==> config.mk <==
export PLATFORM = asap7
export DESIGN_NAME = capture_rle_expand
export DESIGN_NICKNAME = d
export VERILOG_FILES = /design/src/rtl/capture_rle_expand.sv
export SDC_FILE = /design/constraint.sdc
export NUM_CORES = 1
export LEC_CHECK = 0
export BUFFER_PORTS_ARGS = -buffer_cell BUFx2_ASAP7_75t_R
export CAP_MARGIN = 10
export CORE_MARGIN = 1.2
export CORE_UTILIZATION = 30
export CORNER = TC
export CTS_BUF_LIST = BUFx4_ASAP7_75t_R
export DETAILED_ROUTE_END_ITERATION = 8
export GPL_TIMING_DRIVEN = 0
export SLEW_MARGIN = 40
export SYNTH_ARGS = -nofsm -noshare
export SYNTH_HDL_FRONTEND = slang
export SYNTH_SLANG_ARGS = --single-unit
==> constraint.sdc <==
# times in ps, capacitances in fF
create_clock -name clk_i -period 590 [get_ports clk_i]
set_clock_uncertainty 20 [all_clocks]
set_input_delay 59 -clock clk_i [delete_from_list [all_inputs] [get_ports clk_i]]
set_output_delay 59 -clock clk_i [all_outputs]
set_load 1 [all_outputs]
==> src/rtl/capture_rle_expand.sv <==
// Capture RLE word expander: pops run-length words from the capture FIFO
// and emits one sample per cycle. Optional stats: CAPTURE_RLE_EXPAND_STATS_EN.
module capture_rle_expand #(
    parameter int SAMPLE_W = 16,
    parameter int COUNT_W  = 15
) (
    input  logic                clk_i,
    input  logic                rst_i,
    input  logic                enable_i,
    input  logic [31:0]         in_data_i,
    input  logic                in_empty_i,
    output logic                in_pop_o,
    output logic                out_valid_o,
    output logic [SAMPLE_W-1:0] out_data_o,
    input  logic                out_accept_i,
    output logic                busy_o,
    output logic [15:0]         drop_count_o,
    output logic [31:0]         sample_count_o
);

    typedef enum logic {
        S_IDLE,
        S_EXPAND
    } state_t;

    state_t              r_state;
    state_t              w_state_nxt;
    logic [SAMPLE_W-1:0] r_word;
    logic [COUNT_W-1:0]  r_remain;
    logic [15:0]         r_drop;

    logic w_valid;
    logic w_last;
    logic w_load;
    logic w_run;
    logic w_step;

    assign w_valid = (r_state == S_EXPAND);
    assign w_last  = (r_remain == '0);
    assign w_run   = in_data_i[31];
    // A new word may enter when idle, or when the final sample of the
    // current run is being accepted this very cycle (no bubble).
    assign w_load  = ~rst_i & enable_i & ~in_empty_i
                   & (~w_valid | (out_accept_i & w_last));
    assign w_step  = w_valid & out_accept_i & ~w_last;

    assign in_pop_o     = w_load;
    assign out_valid_o  = w_valid;
    assign out_data_o   = r_word;
    assign busy_o       = w_valid;
    assign drop_count_o = r_drop;

    // State register.
    always_ff @(posedge clk_i) begin
        if (rst_i) begin
            r_state <= S_IDLE;
        end else begin
            r_state <= w_state_nxt;
        end
    end

    // Next state: a popped run word starts EXPAND; a marker or finished run idles.
    always_comb begin
        w_state_nxt = r_state;
        if (w_load) begin
            w_state_nxt = w_run ? S_EXPAND : S_IDLE;
        end else if (w_valid && out_accept_i && w_last) begin
            w_state_nxt = S_IDLE;
        end
    end

    // Run value and remaining-sample counter.
    always_ff @(posedge clk_i) begin
        if (rst_i) begin
            r_word   <= '0;
            r_remain <= '0;
        end else if (w_load && w_run) begin
            r_word   <= in_data_i[SAMPLE_W-1:0];
            r_remain <= in_data_i[SAMPLE_W+COUNT_W-1:SAMPLE_W];
        end else if (w_step) begin
            r_remain <= r_remain - COUNT_W'(1);
        end
    end

    // Saturating count of discarded marker words.
    always_ff @(posedge clk_i) begin
        if (rst_i) begin
            r_drop <= '0;
        end else if (w_load && !w_run && r_drop != 16'hFFFF) begin
            r_drop <= r_drop + 16'd1;
        end
    end

`ifdef CAPTURE_RLE_EXPAND_STATS_EN
    logic [31:0] r_samples;

    // Saturating count of samples handed downstream.
    always_ff @(posedge clk_i) begin
        if (rst_i) begin
            r_samples <= '0;
        end else if (w_valid && out_accept_i && r_samples != 32'hFFFF_FFFF) begin
            r_samples <= r_samples + 32'd1;
        end
    end

    assign sample_count_o = r_samples;
`else
    assign sample_count_o = '0;
`endif

endmodule

==> impl_metrics.csv, run 1 <==
group,metric,value,unit
status,status,"complete, no violations",
die,initial_core_util,31.21,%
setup_path,required,511,ps
clock_tree,cts_sinks,48,
yosys,syn_area,39.37,um^2
worst_hold_path,min_to,"r_remain[9]$_SDFFE_PP0P_",
finish,multi_input_area,19.16,um^2
finish,final_layout_size_suffix_gt1_share,45.45,%
yosys,synth-seq-cells,48,
drt,initialDrtViolationCount,35,
run,cap_viol_max_count,0,
drt,vias,3144,
global_routing,grt-ovfl-total,0,
drt,avgViaCountPerCell,5.899,
clock_tree,postCtsResizedCells,0,
finish,diodes,0,
die,io_pins,104,
die,die_h,13.86,um
clock_tree,htreeDepth,2,
clock_tree,root_buffer,"BUFx4",
global_routing,grt_start_max_net_pins,15,
finish,synthToLayoutAreaGrowth,26.11,%
finish,fill_cells,663,
setup_path,rrSetupSlack,247,ps
placed_design,routabilityCongestion,0.5591,
setup_path,reg2reg_depth,6,
die,core,126.1,um^2
die,dieArea,192.0,um^2
yosys,syn_avg_cell_area,0.1186,um^2
timing,worst_pin_slew,69.26,ps
yosys,synth_cell_types,32,
worst_hold_path,hold_class,"primary input to register",
placed_design,placed_cell_area,48.22,um^2
power,power.density,3855,nW/um^2
drt,antenna_left,0,
drt,wl,914,um
timing,finalHoldViolations,0,
clock_tree,insertion_delay,60,ps
placed_design,dp.cells,515,
worst_hold_path,hold_start,"in_data_i[25]",
yosys,synthArstFlopShare,0,%
yosys,synth_area_leaders,"DFFHQNx1 36%, BUFx2 8.9%, OA211x2 6.2%",
setup_path,reg2reg_to,"drop_count_o[13]$_SDFFE_PP0P_",
timing,finalSetupViolCount,0,
yosys,ys_warn_count,1,
worst_hold_path,holdPathStages,3,
setup_path,path_class,"register to primary output",
yosys,synth_top_area_cell,"DFFHQNx1",
clock_tree,numCtsBuffers,5,
timing,final.setup.tns,0,ps
timing,relSlewSlack,78.36,%
timing,fin_crit,431.7,ps
timing,maxSlewViolCount,0,
yosys,dominantRegCellSynth,"DFFHQNx1",
clock_tree,clk_pin_slew_worst_paths,28,ps
drt,first_pass_iters,4,
setup_path,r2r-start,"drop_count_o[3]$_SDFFE_PP0P_",
finish,regArea,14.00,um^2
die,dieWidth,13.86,um
global_routing,grt_pass1_wl,1438,um
setup_path,cp_max_fo,10,
placed_design,dp_hpwl,726.9,um
drt,drc,0,
yosys,synth.top_cell.area_share,35.56,%
clock_tree,cts.path.max_buffers,2,
yosys,ys_seq_area_share,35.56,%
placed_design,portBuffers,70,
drt,wl_per_cell,1.715,um
setup_path,end_kind,"primary output",
timing,fmax,2317,MHz
yosys,synthCells,332,
setup_path,arrival,353,ps
finish,final_cells,533,
die,rows,41,
global_routing,grt_usage,5.758,%
power,ir_drop,0.001006,V
timing,fin_crit_sh,73.16,%
global_routing,grt_pass1_vias,3001,
finish,finalInstanceArea,49.64,um^2
clock_tree,cts_tree,"built",
power,p_leak,48.30,nW
finish,nets,487,
timing,rsz0062_at_grt,"no",
setup_path,critPathLaunchType,"register",
==> worst max-delay path: stages, from the launching register on <==
cell,delay [ps]
DFFHQNx1,65
AND5x2,52
AND4x2,48
OAI21x1,31
INVx2,16
BUFx3,30
BUFx6f,26
BUFx2,21
==> registers in the layout (all words and copies together), names as in the netlist <==
signal	count
r_remain	15
out_data_o	16
busy_o	1
drop_count_o	16
==> cell usage after synthesis (2+ instances only) <==
cell type and number:
OAI21x1 5, OR2x2 17, AOI21x1 8, XOR2x2 4, AND2x2 4, XNOR2x2 4, AND2x4 2, AND3x1 14
AO221x1 2, OA211x2 21, OR4x1 9, NAND3x1 2, AND5x1 3, AO21x1 16, BUFx2 48, BUFx6f 2
AND4x1 13, AOI211x1 3, DFFHQNx1 48, BUFx3 2, AO32x1 8, OR3x1 10, INVx1 49, OR5x1 3
NAND2x1 13, OA21x2 9, NOR2x1 8
==> placed cells by master (no fill, tap or decap), types with 3 or more instances in the layout <==
| cell | count |
|---|---|
| BUFx4 | 5 |
| NAND2x1 | 13 |
| AO32x1 | 8 |
| AND5x1 | 3 |
| AOI21x1 | 8 |
| XNOR2x2 | 4 |
| AND3x1 | 14 |
| OR5x1 | 3 |
| INVx1 | 49 |
| OA211x2 | 21 |
| AND2x2 | 4 |
| NOR2x1 | 8 |
| OR4x1 | 9 |
| XOR2x2 | 4 |
| OA21x2 | 9 |
| AND4x1 | 13 |
| AOI211x1 | 3 |
| OR3x1 | 10 |
| TIELOx1 | 32 |
| AO21x1 | 16 |
| INVx2 | 3 |
| DFFHQNx1 | 48 |
| OR2x2 | 17 |
| BUFx2 | 128 |
| OAI21x1 | 5 |
==> power breakdown <==
part           switching [W]  total (W)  internal, W
registers         0.00000189   0.000101    0.0000996
logic              0.0000204  0.0000410    0.0000205
clock network      0.0000319  0.0000489    0.0000170
total              0.0000542   0.000191     0.000137
==> worst max path at each step <==
stage | from | end | cells after the start
floorplan | drop_count_o[3]$_SDFFE_PP0P_ | drop_count_o[13]$_SDFFE_PP0P_ | 6
global placement | out_accept_i | in_pop_o | 8
detailed placement | out_accept_i | in_pop_o | 8
CTS | r_remain[4]$_SDFFE_PP0P_ | in_pop_o | 7
global route | r_remain[4]$_SDFFE_PP0P_ | in_pop_o | 7
finish | r_remain[4]$_SDFFE_PP0P_ | in_pop_o | 7
==> stage by stage <==
stage | worst slack (ps) | utilization (%) | power [W] | hold slack, ps
CTS | 157.1 | 39.30 | 0.0001927 | 0.3135
global route | 146.0 | 39.36 | 0.0001981 | 0.8254
global placement | 225.4 | 38.23 | 0.0001452 | 37.30
detailed placement | 225.3 | 38.23 | 0.0001453 | 37.42
floorplan | 270.1 | - | 0.0001361 | 34.22
finish | 158.3 | 39.36 | 0.0001914 | 4.123
==> logic make-up (layout without fill, tap and decap cells) <==
| group | after synthesis | in the layout | share of synthesized area [%] |
|---|---|---|---|
| buf+inv | 102 | 190 | 15.67 |
| flops | 48 | 48 | 35.56 |
| simple gates | 101 | 101 | 25.00 |
| xor+xnor | 8 | 8 | 3.259 |
| other cells | 1 | 32 | 0.1111 |
| compound gates | 72 | 72 | 20.41 |
==> area by class of cell <==
| class | instances | area share [%] |
|---|---|---|
| multi-input combinational | 181 | 38.59 |
| sequential | 48 | 28.19 |
| timing repair buffer | 80 | 11.75 |
| buffer | 52 | 7.988 |
| tap | 82 | 4.816 |
| inverter | 50 | 4.435 |
| tie | 32 | 2.819 |
| clock buffer | 5 | 1.028 |
| clock inverter | 3 | 0.3818 |
==> metal layers <==
layer / global-route usage, % / routed length [um] / vias up
M6: 0 / 0 / 0
M1: - / - / 1306
M7: 0 / 0 / -
M2: 12.55 / 392 / 1611
M5: 2.197 / 49 / 0
M3: 11.04 / 396 / 172
M4: 2.410 / 76 / 55
==> repair_timing <==
item / CTS / global route
endpoints found under the hold margin: 10 / 1
endpoints found under the setup margin: 0 / 0
setup buffers: 0 / 0
hold buffers: 9 / 1
Note: power is estimated with default switching activity, not from simulation.
==> run 2, diff against run 1 <==
==> constraint.sdc (replaced) <==
# times in ps, capacitances in fF
create_clock -name clk_i -period 380 [get_ports clk_i]
set_clock_uncertainty 20 [all_clocks]
set_input_delay 38 -clock clk_i [delete_from_list [all_inputs] [get_ports clk_i]]
set_output_delay 38 -clock clk_i [all_outputs]
set_load 1 [all_outputs]
==> run 2 against run 1 <==
Via count increased by 3.2%; critical path depth decreased by 1; first-iteration DRC count increased by 77%; cell count increased by 4.1%; die area unchanged; routed wire length increased by 2.4%; combinational power increased by 67%; sequential power increased by 55%; register-to-register slack got worse by 230 ps.
==> impl_metrics.csv, run 2 (synthesized netlist as in run 1, its figures left out) <==
group,metric,value,unit
finish,finish.utilization,40.69,%
setup_path,worstPathCellList,"AND5x2 -> AND4x2 -> OAI21x1 -> INVx3 -> BUFx6f -> BUFx2",
die,dieWidth,13.86,um
global_routing,grt_usage,5.898,%
drt,initialDrtViolationCount,62,
global_routing,grt_pass1_wl,1479,um
clock_tree,clk_pin_slew_worst_paths,28,ps
timing,relSlewSlack,84.50,%
power,p_leak,50.32,nW
die,io_pins,104,
power,pwr-share-comb,22.7,%
drt,drc,0,
drt,vias,3245,
timing,fin_crit_sh,96.65,%
placed_design,dp_hpwl,726.9,um
timing,final.setup.tns,0,ps
finish,final_common_cell,"BUFx2",
timing,finalSetupViolCount,0,
drt,wl_m4,78,um
timing,maxSlewViolCount,0,
timing,rsz0062_at_grt,"no",
setup_path,crit_path_max_incr_delay,63,ps
drt,highest_layer,"M5",
finish,final_layout_size_suffix_gt1_share,47.99,%
run,cap_viol_max_count,0,
drt,wl_m3,402,um
timing,fin_crit,367.3,ps
status,status,"complete, no violations",
placed_design,dp_slack,36.55,ps
finish,diodes,0,
clock_tree,cts.path.max_buffers,2,
die,initial_core_util,31.21,%
power,power.density,5878,nW/um^2
setup_path,end_kind,"primary output",
setup_path,cp_max_fo,11,
timing,hold_slack,5.677,ps
power,p_int,0.0002164,W
placed_design,portBuffers,70,
power,clkPwrFrac,25.1,%
global_routing,grt-ovfl-total,0,
finish,fill_cells,680,
finish,mostFrequentLayoutCells,"146 x BUFx2, 49 x INVx1, 48 x DFFHQNx1",
power,power.total,0.0003017,W
global_routing,grt_start_max_net_pins,15,
finish,nets,509,
die,rows,41,
setup_path,path_class,"register to primary output",
drt,first_pass_iters,4,
drt,antenna_left,0,
setup_path,arrival,309,ps
timing,worst_pin_slew,49.60,ps
clock_tree,htreeDepth,2,
drt,avgViaCountPerCell,5.847,
die,dieArea,192.0,um^2
drt,wl,936,um
setup_path,slowest_stage,"DFFHQNx1",
clock_tree,cts_sinks,48,
setup_path,required,322,ps
global_routing,grt_pass1_vias,3126,
setup_path,critPathLaunchType,"register",
placed_design,routabilityCongestion,0.5591,
worst_hold_path,hold_class,"primary input to register",
die,die_h,13.86,um
drt,wl_m2,409,um
power,ir_drop,0.001602,V
drt,wl_per_cell,1.686,um
clock_tree,numCtsBuffers,5,
timing,setup_ws,12.74,ps
finish,synthToLayoutAreaGrowth,30.37,%
clock_tree,root_buffer,"BUFx4",
power,p_switching,0.00008519,W
clock_tree,cts_tree,"built",
timing,fmax,2723,MHz
clock_tree,insertion_delay,60,ps
die,core,126.1,um^2
timing,finalHoldViolations,0,
power,swShare,28.24,%
power,seq_power_share,52.1,%
-- run 2: cell count changes in the layout (fill, tap and decap cells not counted) --
cell	change
BUFx2	+18
BUFx3	+4
INVx2	-1
INVx3	+1
-- run 2: power groups by stage --
stage | Combinational [W] | Sequential (W) | Clock (W)
2_1_floorplan | 0.0000475 | 0.000164 | 0
3_3_place_gp | 0.0000613 | 0.000164 | 0
3_5_place_dp | 0.0000614 | 0.000164 | 0
4_1_cts | 0.0000684 | 0.000157 | 0.0000783
5_1_grt | 0.0000723 | 0.000157 | 0.0000829
6_report | 0.0000686 | 0.000157 | 0.0000758
-- run 2: worst max-delay path: cells and delay by family (launching register included) --
family / cells / cell delay [ps]
compound gates: 1 / 18
buf+inv: 3 / 72
flops: 1 / 63
simple gates: 2 / 94
-- run 2: per-stage QoR --
step,instance area (um^2),std cells
finish,51.32,555
global route,51.32,555
CTS,51.31,555
detailed placement,48.22,515
global placement,48.22,515
floorplan,40.72,363
-- run 2: timing repair --
item | CTS | global route
endpoints found under the hold margin | 19 | 0
hold buffers | 28 | 0
setup endpoints to repair | 1 | 1
resized for setup | 0 | 1
setup buffers | 5 | 0
pin swaps | 2 | 0
-- run 2: worst paths after layout --
check / slack, ps / endpoint / startpoint / cells past startpoint
max: 13 / in_pop_o / r_remain[2]$_SDFFE_PP0P_ / 6
min: 6 / r_remain[13]$_SDFFE_PP0P_ / in_data_i[29] / 3
max reg2reg: 20 / r_remain[9]$_SDFFE_PP0P_ / r_remain[2]$_SDFFE_PP0P_ / 9
min reg2reg: 37 / drop_count_o[15]$_SDFFE_PP0P_ / drop_count_o[15]$_SDFFE_PP0P_ / 1
-- run 2: layer usage --
layer | track usage [%] | vias up
M7 | 0 | -
M6 | 0 | 0
M5 | 2.112 | 0
M4 | 2.390 | 49
M3 | 11.37 | 162
M2 | 12.98 | 1684
M1 | - | 1350
-- run 2: final cells by class --
class | instances | area (um^2) | area share [%]
inverters | 50 | 2.216 | 4.318
tie cells | 32 | 1.400 | 2.727
multi-input cells | 181 | 19.16 | 37.33
well taps | 82 | 2.391 | 4.659
clock buffers | 5 | 0.5103 | 0.9943
clock inverters | 3 | 0.1895 | 0.3693
flip-flops and latches | 48 | 14.00 | 27.27
plain buffers | 51 | 3.878 | 7.557
repair buffers | 103 | 7.582 | 14.77
==> run 3, diff against run 2 <==
--- a/config.mk
+++ b/config.mk
@@ -13,6 +13,8 @@
 export CTS_BUF_LIST = BUFx4_ASAP7_75t_R
 export DETAILED_ROUTE_END_ITERATION = 8
 export GPL_TIMING_DRIVEN = 0
+export PLACE_DENSITY = 0.66
+export RECOVER_POWER = 100
 export SLEW_MARGIN = 40
 export SYNTH_ARGS = -nofsm -noshare
 export SYNTH_HDL_FRONTEND = slang
==> run 3 against run 2 <==
Routed wire length is 0.21% higher; global-route usage fell by 0.094 points; sequential share of layout area fell by 0.085 points; largest cell class unchanged; largest power group unchanged; non-clock buffer count grew 4; clock-buffer cell count grew 1.
==> impl_metrics.csv, run 3 (synthesized netlist as in run 1, its figures left out) <==
group,metric,value,unit
setup_path,critPathLaunchType,"register",
clock_tree,htreeDepth,2,
placed_design,routabilityCongestion,0.5325,
drt,first_pass_iters,4,
setup_path,required,322,ps
die,dieWidth,13.86,um
timing,finalHoldViolations,0,
drt,wl_m4,85,um
global_routing,grt_pass1_wl,1470,um
global_routing,grt-ovfl-total,0,
global_routing,grt_start_max_net_pins,14,
setup_path,path_class,"register to primary output",
power,power.density,5896,nW/um^2
placed_design,dp_slack,37.60,ps
drt,wl_per_cell,1.681,um
die,dieArea,192.0,um^2
timing,fmax,2696,MHz
finish,mostFrequentLayoutCells,"149 x BUFx2, 49 x INVx1, 48 x DFFHQNx1",
placed_design,dp_hpwl,734.4,um
clock_tree,numCtsBuffers,5,
setup_path,cp.depth,7,
run,cap_viol_max_count,0,
setup_path,arrival,313,ps
clock_tree,insertion_delay,58,ps
setup_path,r2r-start,"drop_count_o[3]$_SDFFE_PP0P_",
drt,drc,0,
setup_path,critPathLaunch,"r_remain[0]$_SDFFE_PP0P_",
drt,wl,938,um
placed_design,portBuffers,70,
global_routing,grt_pass1_vias,3159,
setup_path,setup.worst_path.end,"in_pop_o",
clock_tree,cts.path.max_buffers,2,
setup_path,worstPathCellList,"AND5x2 -> AND4x2 -> OAI21x1 -> INVx2 -> BUFx3 -> BUFx6f -> BUFx2",
clock_tree,clk_pin_slew_worst_paths,27,ps
drt,vias,3304,
finish,synthToLayoutAreaGrowth,30.78,%
power,ir_drop,0.001532,V
finish,nets,513,
drt,wl_m2,394,um
setup_path,cpLargestDelayFamily,"simple AND/OR/NAND/NOR gates",
timing,fin_crit,371.0,ps
drt,antenna_left,0,
timing,worst_pin_slew,48.96,ps
drt,initialDrtViolationCount,76,
setup_path,reg2reg_to,"drop_count_o[13]$_SDFFE_PP0P_",
finish,diodes,0,
setup_path,rrSetupSlack,23,ps
setup_path,reg2reg_depth,6,
die,die_h,13.86,um
clock_tree,cts_tree,"built",
timing,rsz0062_at_grt,"no",
setup_path,cp_max_fo,10,
timing,hold_slack,5.501,ps
clock_tree,root_buffer,"BUFx4",
timing,fin_crit_sh,97.62,%
die,core,126.1,um^2
setup_path,critical_path_buf_inv_count,4,
setup_path,crit_path_max_incr_delay,64,ps
status,status,"complete, no violations",
setup_path,slowest_stage,"DFFHQNx1",
drt,avgViaCountPerCell,5.921,
finish,final_layout_size_suffix_gt1_share,48.53,%
timing,maxSlewViolCount,0,
timing,relSlewSlack,84.70,%
die,rows,41,
timing,setup_ws,9.031,ps
setup_path,end_kind,"primary output",
global_routing,grt_usage,5.805,%
timing,final.setup.tns,0,ps
finish,fill_cells,669,
clock_tree,cts_sinks,48,
die,initial_core_util,31.21,%
power,p_leak,50.49,nW
die,io_pins,104,
drt,wl_m3,407,um
timing,finalSetupViolCount,0,
finish,final_common_cell,"BUFx2",
worst_hold_path,hold_class,"primary input to register",
## run 3: cell types whose count changed in the layout (fill, tap and decap cells not counted)
| cell | before | now |
|---|---|---|
| INVx3 | 2 | 0 |
| BUFx6f | 2 | 1 |
| AND3x1 | 14 | 13 |
| BUFx3 | 6 | 8 |
| AND2x2 | 4 | 5 |
| AND3x2 | 1 | 2 |
| BUFx4 | 5 | 6 |
| AND2x4 | 2 | 1 |
| BUFx2 | 146 | 149 |
## run 3: worst min-delay path by stage
stage,to,from,cells after the start,slack [ps]
6_report,r_remain[7]$_SDFFE_PP0P_,in_data_i[23],3,6
5_1_grt,r_remain[7]$_SDFFE_PP0P_,in_data_i[23],3,4
4_1_cts,r_remain[7]$_SDFFE_PP0P_,in_data_i[23],3,6
3_5_place_dp,drop_count_o[15]$_SDFFE_PP0P_,drop_count_o[15]$_SDFFE_PP0P_,1,38
3_3_place_gp,drop_count_o[15]$_SDFFE_PP0P_,drop_count_o[15]$_SDFFE_PP0P_,1,37
2_1_floorplan,r_remain[10]$_SDFFE_PP0P_,in_data_i[26],1,25
## run 3: routing by layer
layer  track usage, %  share of wire, %
M7                  0                 0
M6                  0                 0
M5              2.048               5.4
M4              2.390               9.1
M3              10.74                43
M2              13.29                42
## run 3: repair_timing
action / 4_1_cts / 5_1_grt
pin swaps: 2 / 1
setup endpoints to repair: 1 / 1
hold endpoints to repair: 19 / 0
gates resized for setup: 0 / 1
hold buffers: 28 / 0
setup buffers: 5 / 3
## run 3: cell type report
type	count	area, um^2	area share, %
inverter	50	2.202	4.276
tie	32	1.400	2.719
tap	82	2.391	4.645
timing repair buffer	106	7.815	15.18
buffer	52	3.893	7.562
multi-input combinational	181	19.11	37.13
clock buffer	6	0.6124	1.189
sequential	48	14.00	27.19
clock inverter	1	0.05832	0.1133
## run 3: report_power, final
group          internal, W  switching (W)
combinational    0.0000361      0.0000337
clock            0.0000294      0.0000471
sequential        0.000155     0.00000258
## run 3: metrics by stage
step	area, um^2	power, W	std cells	util, %
after detailed placement	48.22	0.0002254	515	38.23
after CTS	51.37	0.0003039	555	40.72
final	51.48	0.0003036	558	40.82
after floorplan	40.72	0.0002113	363	-
after global placement	48.22	0.0002252	515	38.23
after global routing	51.48	0.0003132	558	40.82
## run 3: worst reg2reg max path, stage by stage, from the launching register on
cell      delay (ps)
DFFHQNx1          69
OR5x1             65
OR5x1             66
BUFx2             41
NAND3x1           31
OR3x1             26
AND3x2            29
